## src/rtl/mod38_pkg.sv

```systemverilog
// Shared constants and types for the modulo-38 counter.
package mod38_pkg;

    localparam int unsigned MOD38_MODULUS = 38;
    localparam int unsigned MOD38_WIDTH   = 6;
    localparam int unsigned MOD38_MAX     = MOD38_MODULUS - 1;

    typedef logic [MOD38_WIDTH-1:0] count_t;

endpackage

```

## src/rtl/mod38_next.sv

```systemverilog
// Combinational next-count, load-range check and terminal-count logic.
// MOD38_UPDOWN_EN adds the up_dn direction input.
module mod38_next
    import mod38_pkg::*;
#(
    parameter int unsigned MODULUS = MOD38_MODULUS,
    parameter int unsigned WIDTH   = MOD38_WIDTH
) (
    input  logic [WIDTH-1:0] dout,
    input  logic             load,
    input  logic [WIDTH-1:0] data,
    input  logic             en,
`ifdef MOD38_UPDOWN_EN
    input  logic             up_dn,
`endif
    output logic [WIDTH-1:0] count_next,
    output logic             range_err,
    output logic             tc
);

    localparam logic [WIDTH-1:0] MAX_V = WIDTH'(MODULUS - 1);

    logic up;

    always_comb begin
        count_next = dout;
        range_err  = 1'b0;
        tc         = 1'b0;
`ifdef MOD38_UPDOWN_EN
        up         = up_dn;
`else
        up         = 1'b1;
`endif

        if (load) begin
            if (data > MAX_V) begin
                count_next = '0;
                range_err  = 1'b1;
            end else begin
                count_next = data;
            end
        end else if (en) begin
            // Any out-of-range value falls back to 0 on the next enabled edge.
            if (up) begin
                count_next = (dout >= MAX_V) ? '0 : dout + WIDTH'(1);
            end else if (dout > MAX_V) begin
                count_next = '0;
            end else if (dout == '0) begin
                count_next = MAX_V;
            end else begin
                count_next = dout - WIDTH'(1);
            end
        end

        tc = en && (up ? (dout == MAX_V) : (dout == '0));
    end

endmodule

```

## src/rtl/mod38_counter.sv

```systemverilog
// Loadable modulo-38 counter: count and load_err registers with async active-low reset.
// MOD38_UPDOWN_EN adds the up_dn input for up/down counting.
module mod38_counter
    import mod38_pkg::*;
#(
    parameter int unsigned MODULUS = MOD38_MODULUS,
    parameter int unsigned WIDTH   = MOD38_WIDTH
) (
    input  logic             clk,
    input  logic             rst,
    input  logic             load,
    input  logic [WIDTH-1:0] data,
    input  logic             en,
`ifdef MOD38_UPDOWN_EN
    input  logic             up_dn,
`endif
    output logic [WIDTH-1:0] dout,
    output logic             tc,
    output logic             load_err
);

    logic [WIDTH-1:0] count_next;
    logic             range_err;

    mod38_next #(
        .MODULUS (MODULUS),
        .WIDTH   (WIDTH)
    ) u_next (
        .dout       (dout),
        .load       (load),
        .data       (data),
        .en         (en),
`ifdef MOD38_UPDOWN_EN
        .up_dn      (up_dn),
`endif
        .count_next (count_next),
        .range_err  (range_err),
        .tc         (tc)
    );

    always_ff @(posedge clk or negedge rst) begin
        if (!rst) begin
            dout     <= '0;
            load_err <= 1'b0;
        end else begin
            dout     <= count_next;
            load_err <= range_err;
        end
    end

endmodule

```

## config.mk

```make
export PLATFORM = asap7
export DESIGN_NAME = mod38_counter
export DESIGN_NICKNAME = d
export VERILOG_FILES = /design/src/rtl/mod38_pkg.sv /design/src/rtl/mod38_next.sv /design/src/rtl/mod38_counter.sv
export SDC_FILE = /design/constraint.sdc
export NUM_CORES = 1
export LEC_CHECK = 0
export BUFFER_PORTS_ARGS = -buffer_cell BUFx2_ASAP7_75t_R
export CAP_MARGIN = 20
export CELL_PAD_IN_SITES_DETAIL_PLACEMENT = 1
export CELL_PAD_IN_SITES_GLOBAL_PLACEMENT = 1
export CORE_MARGIN = 1.5
export CORE_UTILIZATION = 39
export CORNER = TC
export DETAILED_ROUTE_END_ITERATION = 7
export PLACE_DENSITY_LB_ADDON = 0.1
export SETUP_SLACK_MARGIN = 2.0
export SLEW_MARGIN = 20
export SYNTH_ARGS = -nofsm -noshare
export SYNTH_HDL_FRONTEND = slang
export SYNTH_HIERARCHICAL = 1
export SYNTH_MINIMUM_KEEP_SIZE = 0
export SYNTH_SLANG_ARGS = --single-unit
```

## constraint.sdc

```tcl
# times in ps, capacitances in fF
create_clock -name clk -period 270 [get_ports clk]
set_clock_uncertainty 10 [all_clocks]
set_input_delay 13.5 -clock clk [delete_from_list [all_inputs] [get_ports clk]]
set_output_delay 13.5 -clock clk [all_outputs]
set_load 2 [all_outputs]
```

==> summary.md, run 1 <==
| Metric | Value |
|---|---|
| RSZ-0062 raised after global routing | `false` |
| Initial Utilization | `41.6%` |
| CP max-delay cell | `DFFASRHQNx1` |
| Slew Limit Fails | `0` |
| Crit Path Class | `reg -> out` |
| Max frequency | `4150 MHz` |
| Reg2reg end | `dout[4]` |
| P_sw | `0.0338 mW` |
| Worst Setup End Kind | `output port` |
| CTS Sinks | `7` |
| CP Launch Type | `flip-flop` |
| Worst-Margin Slew | `45.5 ps` |
| Layout Nets | `102` |
| Comb pwr share | `38.1%` |
| CP endpoint | `tc` |
| Dpl ws | `61.0 ps` |
| Detailed Route Iter0 Violations | `12` |
| Final WL | `199 um` |
| Pwr per Cell Area | `8070 nW/um^2` |
| Worst vdd ir | `2.36 mV` |
| Power share of the sequential group | `31.1%` |
| Synthesis-stage register bit count | `7` |
| Min Clock Period, post-route | `241 ps` |
| Buf/Inv on CP | `2` |
| Setup-failing EPs final | `0` |
| Die span in y | `7.55 um` |
| Worst path required time | `247 ps` |
| TritonCTS clock tree | `done` |
| Grt ovf | `0` |
| R2R depth | `4` |
| Routed length per instance | `1.62 um` |
| Synth warn | `33` |
| Chip width | `7.55 um` |
| Routability Congestion | `0.487` |
| Inserted Diodes | `0` |
| Syn Area/Cell | `0.139 um^2` |
| # rows | `16` |
| CTS resizes | `0` |
| Die area | `56.9 um^2` |
| Slew HR | `85.8%` |
| Hold/Removal Path Class | `in -> reg` |
| Clock network fraction of design power | `30.8%` |
| Port bufs | `17` |
| First-pass GRT wire length | `323 um` |
| Worst skew pair latency | `38 ps` |
| Crit share post-route | `89.2%` |
| Hold Worst Slack | `4.48 ps` |
| Layout cell share with drive strength beyond 1 | `56.0%` |
| Io pins | `18` |
| Max incr delay on CP | `64 ps` |
| # H-tree levels | `1` |
| Sw Share | `37.8%` |
| Total number of vias | `666` |
| Layout Utilization | `57.2%` |
| Detailed Routing Iterations Pass 1 | `2` |
| Leak | `7.60 nW` |
| TNS Setup | `0 ps` |
| Clock Path Buffers | `2` |
| Layout Area Growth over Synthesis | `37.4%` |
| Crit-path max FO | `9` |
| Largest net degree at the start of global routing | `10` |
| Overall Global Routing Usage | `4.56%` |
| Internal Power | `0.0556 mW` |
| Mapped cell area | `8.06 um^2` |
| Clk root buf | `BUFx2` |
| Seq/Total Area, Yosys | `32.9%` |
| Synth cell types | `26` |
| Cts bufs inserted | `3` |
| Max cap viols | `0` |
| Number of nets with antenna violations after routing | `0` |
| Crit path from | `dout[0]` |
| Final HPWL DP | `151 um` |
| Average via count per standard cell | `5.41` |
| Outcome | `complete, no violations` |
| Vias in the first global route | `716` |
| Crit path depth | `4` |
| CP cell instances | `INVx3, AND2x2, AND5x1, BUFx2` |
| R2R setup slack | `58 ps` |
| Worst r2r src | `dout[2]` |
| Critical Path AT | `217 ps` |
| Synth Instances | `58` |
| DRC violations left | `0` |
| Crit path max-delay family | `simple AND/OR/NAND/NOR gates` |
| Post-route worst setup slack | `29.1 ps` |
| Reg clk slew, reported paths | `16 ps` |
| Hold Fails Final Rpt | `0` |
| Core area | `19.4 um^2` |
-- logic make-up (layout without fill, tap and decap cells) --
| group | Yosys count | after routing | synth area share, % |
|---|---|---|---|
| flops | 7 | 7 | 32.9 |
| xor+xnor | 4 | 4 | 8.32 |
| compound gates | 16 | 16 | 26.0 |
| simple gates | 14 | 14 | 18.4 |
| other cells | 1 | 7 | 0.542 |
| buf+inv | 16 | 43 | 13.7 |
-- what timing repair did --
action / in CTS / in global routing
hold buffers: 8 / 0
endpoints found under the hold margin: 12 / 0
setup buffers: 0 / 0
-- Yosys cell counts --
library cell | n | area (um^2)
AND2x2 | 5 | 0.437
AND3x1 | 4 | 0.350
AND4x2 | 1 | 0.117
AND5x1 | 1 | 0.117
AND5x2 | 1 | 0.292
AO21x1 | 2 | 0.175
AO221x1 | 1 | 0.146
AO31x2 | 1 | 0.233
AO32x1 | 3 | 0.350
AO32x2 | 1 | 0.131
AOI211x1 | 2 | 0.350
AOI21x1 | 1 | 0.117
BUFx6f | 2 | 0.292
DFFASRHQNx1 | 7 | 2.65
INVx1 | 7 | 0.306
INVx3 | 7 | 0.510
NAND2x1 | 1 | 0.0875
NOR2x1 | 1 | 0.0875
OA211x2 | 2 | 0.233
OA21x2 | 1 | 0.102
OA22x2 | 1 | 0.146
OAI21x1 | 1 | 0.117
TIEHIx1 | 1 | 0.0437
XNOR2x1 | 1 | 0.175
XOR2x1 | 1 | 0.175
XOR2x2 | 2 | 0.321
-- cell type report --
class	count	area, um^2
fillers	147	8.28
repair buffers	25	1.82
inverters	14	0.816
tie cells	7	0.306
flip-flops and latches	7	2.65
clock buffers	4	0.292
well taps	32	0.933
multi-input cells	34	4.26
-- sequential cells by signal (all words and copies together) (netlist names) --
| register | count |
|---|---|
| load_err | 1 |
| dout | 6 |
-- cell usage in the layout (no fill, tap or decap), drive strengths merged, types with 2 or more instances in the layout --
master     count
AND2           5
AND3           4
AND5           2
AO21           2
AO32           4
AOI211         2
BUF           29
DFFASRHQN      7
INV           14
OA211          2
TIEHI          7
XOR2           3
-- stage by stage --
stage,area (um^2),instances,power (mW)
after floorplan,8.33,64,0.0530
after global placement,10.2,111,0.0600
after detailed placement,10.2,111,0.0603
after CTS,11.1,123,0.0896
after global routing,11.1,123,0.0931
final,11.1,123,0.0894
-- power by group through the flow --
stage | combinational, mW | sequential, mW | clock (mW)
6_report | 0.0341 | 0.0278 | 0.0275
5_1_grt | 0.0357 | 0.0280 | 0.0294
4_1_cts | 0.0340 | 0.0279 | 0.0278
3_5_place_dp | 0.0320 | 0.0284 | 0
3_3_place_gp | 0.0317 | 0.0283 | 0
2_1_floorplan | 0.0247 | 0.0283 | 0
-- metal layers --
metal | routed length [um] | up-vias | global-route usage, % | part of all wire [%]
M7 | 0 | - | 0 | 0
M6 | 0 | 0 | 0 | 0
M5 | 15 | 0 | 3.28 | 7.5
M4 | 15 | 12 | 1.72 | 7.5
M3 | 100 | 42 | 9.73 | 50
M2 | 68 | 355 | 7.52 | 34
M1 | - | 257 | - | -
-- how the worst min path moves through the flow --
stage,from,end,slack (ps),cells past startpoint
floorplan,rst,dout[0],-18,0
global placement,rst,load_err,4,1
detailed placement,rst,load_err,3,1
CTS,load,dout[3],3,3
global route,load,dout[3],2,3
finish,load,dout[3],4,3
-- tightest hold or removal path: cells and delay by family --
family | cells | cell delay [ps]
AO/OA/AOI/OAI | 1 | 13
buffers and inverters | 1 | 20
AND/OR/NAND/NOR | 1 | 19
Power figures use the tool's default switching activity.
==> inputs of run 2 (changes only) <==
- BUFFER_PORTS_ARGS: -buffer_cell BUFx2_ASAP7_75t_R -> -buffer_cell BUFx4_ASAP7_75t_R
==> run 2 against run 1 <==
Compared with the run above:
- non-clock buffer count unchanged
- sequential cell count unchanged
- first-iteration DRC count down 50%
- combinational power up 8.8%
- design area up 4.5%
- largest power group unchanged
- via count down 0.75%
- total power up 3.8%
- worst hold slack better by 1.6 ps
- clock-buffer cell count unchanged
- worst setup slack worse by 7.4 ps
- sequential power about the same
- die area unchanged
==> summary.md, run 2 (same netlist as run 1, synthesis figures left out) <==
| Metric | Value |
|---|---|
| Outcome | `complete, no violations` |
| Dpl ws | `60.6 ps (-0.379 ps)` |
| Design area | `11.6 um^2 (+4.5%)` |
| Cts bufs inserted | `3 (unchanged)` |
| Comb pwr share | `40.0% (+1.9 points)` |
| Layout Nets | `102 (unchanged)` |
| Core area | `19.4 um^2 (unchanged)` |
| Total chip power | `0.0927 mW (+3.8%)` |
| Routed length per instance | `1.59 um (-1.5%)` |
| Critical Path AT | `225 ps (+7 ps)` |
| Detailed Routing Iterations Pass 1 | `2 (unchanged)` |
| Port bufs | `17 (unchanged)` |
| Max incr delay on CP | `65 ps (about the same)` |
| Biggest register | `dout` |
| Leak | `8.62 nW (+13%)` |
| Worst skew pair latency | `39 ps (about the same)` |
| Min Clock Period, post-route | `248 ps (+7.39 ps)` |
| # rows | `16 (unchanged)` |
| P_sw | `0.0340 mW (+0.54%)` |
| Clk root buf | `BUFx2` |
| Buf/Inv on CP | `2 (unchanged)` |
| Number of nets with antenna violations after routing | `0 (unchanged)` |
| Crit share post-route | `92.0% (+2.7 points)` |
| RSZ-0062 raised after global routing | `false` |
| Hold Worst Slack | `6.05 ps (+1.57 ps)` |
| Crit path max-delay family | `simple AND/OR/NAND/NOR gates` |
| Die area | `56.9 um^2 (unchanged)` |
| DRC violations left | `0 (unchanged)` |
| Crit Path Class | `reg -> out` |
| Clock network fraction of design power | `29.9% (-0.9 points)` |
| Grt ovf | `0 (unchanged)` |
| Total number of vias | `661 (-0.75%)` |
| Sw Share | `36.6% (-1.2 points)` |
| # H-tree levels | `1 (unchanged)` |
| Most frequent cells in the layout | `BUFx4, BUFx2` |
| Hold Fails Final Rpt | `0 (unchanged)` |
| Pwr per Cell Area | `8010 nW/um^2 (-0.68%)` |
| Top flop regs | `dout: 6 flops, load_err: 1 flops` |
| Detailed Route Iter0 Violations | `6 (-6)` |
| TritonCTS clock tree | `done` |
| CTS Sinks | `7 (unchanged)` |
| Layout cell share with drive strength beyond 1 | `56.0% (unchanged)` |
| Post-route worst setup slack | `21.7 ps (-7.39 ps)` |
| Max cap viols | `0 (unchanged)` |
| Cell Area, Placed | `10.7 um^2 (+4.9%)` |
| Die span in y | `7.55 um (unchanged)` |
| Hold/Removal Path Class | `in -> reg` |
| Average via count per standard cell | `5.37 (-0.75%)` |
| Largest net degree at the start of global routing | `10 (unchanged)` |
| Inserted Diodes | `0 (unchanged)` |
| CP max-delay cell | `DFFASRHQNx1` |
| Layout Utilization | `59.8% (+2.6 points)` |
| Routability Congestion | `0.492 (+1.0%)` |
| Post-Layout Cell Count | `123 (unchanged)` |
| Initial Utilization | `41.6% (unchanged)` |
| Worst-Margin Slew | `45.2 ps (-0.311 ps)` |
| Power share of the sequential group | `30.1% (-1.0 points)` |
| Io pins | `18 (unchanged)` |
| Max frequency | `4030 MHz (-3.0%)` |
| Dpl cells | `111 (unchanged)` |
| Internal Power | `0.0587 mW (+5.7%)` |
| Vias in the first global route | `709 (-0.98%)` |
| Chip width | `7.55 um (unchanged)` |
| CP Launch Type | `flip-flop` |
| Commonest non-fill, non-tap cell in the layout | `BUFx4` |
| Largest register FFs | `6 (unchanged)` |
| Final HPWL DP | `144 um (-4.2%)` |
| Setup-failing EPs final | `0 (unchanged)` |
| Slew Limit Fails | `0 (unchanged)` |
| Worst path required time | `247 ps (about the same)` |
| Overall Global Routing Usage | `4.62% (+0.063 points)` |
| CP cell instances | `INVx3, AND2x2, AND5x1, BUFx4` |
| Clock Path Buffers | `2 (unchanged)` |
| Reg clk slew, reported paths | `17 ps (about the same)` |
| TNS Setup | `0 ps (unchanged)` |
| Worst vdd ir | `2.56 mV (+8.7%)` |
| Layout Area Growth over Synthesis | `43.6%` |
| First-pass GRT wire length | `326 um (+0.93%)` |
| Final WL | `196 um (-1.5%)` |
| CTS resizes | `0 (unchanged)` |
| Crit-path max FO | `9 (unchanged)` |
| Slew HR | `85.9% (+0.097 points)` |
| Worst Setup End Kind | `output port` |
-- run 2: cell types whose count changed in the layout (fill, tap and decap cells not counted) --
| cell | previous run | this run |
|---|---|---|
| BUFx4 | 0 | 17 |
| BUFx2 | 29 | 12 |
-- run 2: layer usage --
layer,global-route usage [%],vias up,wire [um]
M1,-,255,-
M2,8.42,357,74
M3,9.19,36,94
M4,1.51,13,13
M5,3.58,0,15
M6,0,0,0
M7,0,-,0
-- run 2: layout make-up --
cell class	count	area [um^2]
clock buffer	4	0.292
fill	159	7.79
inverter	14	0.816
multi-input combinational	34	4.26
sequential	7	2.65
tap	32	0.933
tie	7	0.306
timing repair buffer	25	2.32
-- run 2: repair_timing --
action,4_1_cts,5_1_grt
hold endpoints to repair,11,1
hold buffers,7,1
setup buffers,0,0
-- run 2: worst paths after layout --
check | from | endpoint | slack, ps | cells past startpoint
max | dout[0] | tc | 22 | 4
min | load | dout[3] | 6 | 3
max reg2reg | dout[2] | dout[4] | 57 | 4
min reg2reg | dout[5] | dout[5] | 90 | 3
max in group asynchronous | rst | dout[5] | 222 | 4
min in group asynchronous | rst | dout[3] | 13 | 4
-- run 2: power by group through the flow --
stage	clock network, mW	logic [mW]	registers (mW)
finish	0.0277	0.0371	0.0280
global placement	0	0.0350	0.0283
floorplan	0	0.0247	0.0283
CTS	0.0277	0.0368	0.0280
detailed placement	0	0.0350	0.0284
global route	0.0296	0.0389	0.0281
-- run 2: worst min-delay path, stage by stage --
cell and delay, ps:
BUFx4 25, AND3x1 18, AO31x2 13
==> inputs of run 3 (changes only) <==
- CORE_MARGIN: 1.5 -> not set
==> run 3 against run 2 <==
Compared with the run above:
- wire length shrank 6.1%
- die area decreased by 25%
- non-clock buffer count did not move
- clock power about the same
==> summary.md, run 3 (same netlist as run 1, synthesis figures left out) <==
| Metric | Value |
|---|---|
| Max cap viols | `0 (unchanged)` |
| Total chip power | `0.0926 mW (-0.11%)` |
| Detailed Routing Iterations Pass 1 | `2 (unchanged)` |
| Grt ovf | `0 (unchanged)` |
| Hold/Removal Path Class | `in -> reg` |
| Reg clk slew, reported paths | `17 ps (about the same)` |
| Critical Path AT | `224 ps (about the same)` |
| Clock Path Buffers | `2 (unchanged)` |
| Layout cell share with drive strength beyond 1 | `56.0% (unchanged)` |
| CP cell instances | `INVx3, AND2x2, AND5x1, BUFx4` |
| Detailed Route Iter0 Violations | `15 (+9)` |
| Crit path from | `dout[0]` |
| Biggest register | `dout` |
| Max incr delay on CP | `65 ps (about the same)` |
| CP Launch Type | `flip-flop` |
| Outcome | `complete, no violations` |
| Slew Limit Fails | `0 (unchanged)` |
| Chip width | `6.55 um (-13%)` |
| TNS Setup | `0 ps (unchanged)` |
| Port bufs | `17 (unchanged)` |
| Dpl ws | `62.1 ps (+1.52 ps)` |
| Commonest non-fill, non-tap cell in the layout | `BUFx4` |
| Layout Area Growth over Synthesis | `43.6% (unchanged)` |
| Routability Congestion | `0.493 (+0.10%)` |
| Worst skew pair latency | `39 ps (about the same)` |
| Crit-path max FO | `9 (unchanged)` |
| Most frequent cells in the layout | `BUFx4, BUFx2` |
| Hold_sp | `load` |
| Grt M2 use | `11.3% (+2.9 points)` |
| Io pins | `18 (unchanged)` |
| Slew HR | `86.1% (+0.21 points)` |
| Layout Nets | `102 (unchanged)` |
| DRC violations left | `0 (unchanged)` |
| Pwr per Cell Area | `8000 nW/um^2 (-0.11%)` |
| Clk root buf | `BUFx2` |
| Die span in y | `6.55 um (-13%)` |
| Largest net degree at the start of global routing | `10 (unchanged)` |
| Total number of vias | `658 (-0.45%)` |
| Setup-failing EPs final | `0 (unchanged)` |
| Vias in the first global route | `704 (-0.71%)` |
| # H-tree levels | `1 (unchanged)` |
| Post-route worst setup slack | `22.7 ps (+0.962 ps)` |
| Busiest grt layer | `M3` |
| Layout Utilization | `59.8% (unchanged)` |
| Setup bufs post-CTS | `0 (unchanged)` |
| Leak | `8.62 nW (unchanged)` |
| Final WL | `184 um (-6.1%)` |
| Initial Utilization | `41.6% (unchanged)` |
| Inserted Diodes | `0 (unchanged)` |
| Post-Layout Cell Count | `123 (unchanged)` |
| Largest register FFs | `6 (unchanged)` |
| Final HPWL DP | `139 um (-3.8%)` |
| Cts bufs inserted | `3 (unchanged)` |
| Worst vdd ir | `2.54 mV (-1.1%)` |
| Hold Fails Final Rpt | `0 (unchanged)` |
| Hold-fix buffer count after cts | `7 (unchanged)` |
| M4 Usage GRT | `2.50% (+0.99 points)` |
| Worst path required time | `247 ps (about the same)` |
| Routed length per instance | `1.50 um (-6.1%)` |
| # rows | `16 (unchanged)` |
| First-pass GRT wire length | `317 um (-2.8%)` |
| Min Clock Period, post-route | `247 ps (-0.962 ps)` |
| CTS resizes | `0 (unchanged)` |
| Worst r2r src | `dout[2]` |
| Average via count per standard cell | `5.35 (-0.45%)` |
| Worst Setup End Kind | `output port` |
| CP max-delay cell | `DFFASRHQNx1` |
| Core area | `19.4 um^2 (unchanged)` |
| Dpl cells | `111 (unchanged)` |
| Crit path max-delay family | `simple AND/OR/NAND/NOR gates` |
| Max frequency | `4040 MHz (+0.39%)` |
| Overall Global Routing Usage | `6.11% (+1.5 points)` |
| Worst-Margin Slew | `44.5 ps (-0.678 ps)` |
| Crit share post-route | `91.6% (-0.36 points)` |
| Number of nets with antenna violations after routing | `0 (unchanged)` |
| GR Util M3 | `12.1% (+3.0 points)` |
| Top flop regs | `dout: 6 flops, load_err: 1 flops` |
| Die area | `42.9 um^2 (-25%)` |
| Buf/Inv on CP | `2 (unchanged)` |
| TritonCTS clock tree | `done` |
| Crit Path Class | `reg -> out` |
| RSZ-0062 raised after global routing | `false` |
| CTS Sinks | `7 (unchanged)` |
-- run 3: power breakdown --
group | leakage [nW] | total (mW) | internal [mW] | switching [mW]
clock network | 0.273 | 0.0278 | 0.0149 | 0.0129
registers | 1.12 | 0.0278 | 0.0256 | 0.00221
logic | 7.22 | 0.0370 | 0.0182 | 0.0188
total | 8.62 | 0.0926 | 0.0587 | 0.0339
-- run 3: per-layer routing --
metal,part of all wire [%],wire (um),vias to the layer above
M2,35,65,354
M1,-,-,256
M4,7.6,14,12
M6,0,0,0
M3,49,91,36
M5,6.5,12,0
M7,0,0,-
-- run 3: path summary, 6_finish.rpt --
path	endpoint	slack [ps]	cells after the start
setup / recovery	tc	23	4
hold / removal	dout[5]	6	3
setup reg to reg	dout[4]	59	4
hold reg to reg	dout[5]	88	3
max in group asynchronous	dout[1]	222	4
min in group asynchronous	load_err	13	4
-- run 3: worst min-delay path: cells and delay by family --
| kind | cells | cell delay (ps) |
|---|---|---|
| buffers and inverters | 1 | 23 |
| AOI/OAI and AO/OA | 2 | 33 |
-- run 3: cell type report --
class                      instances  area [um^2]
inverter                          14        0.816
tie                                7        0.306
multi-input combinational         34         4.26
clock buffer                       4        0.292
sequential                         7         2.65
timing repair buffer              25         2.32
fill                             147         7.79
tap                               32        0.933
-- run 3: per-stage QoR --
stage	cell area, um^2	hold slack, ps
after floorplan	8.33	-17.7
after global placement	10.7	5.15
after detailed placement	10.7	5.16
after CTS	11.5	0.965
after global routing	11.6	5.84
final	11.6	5.76
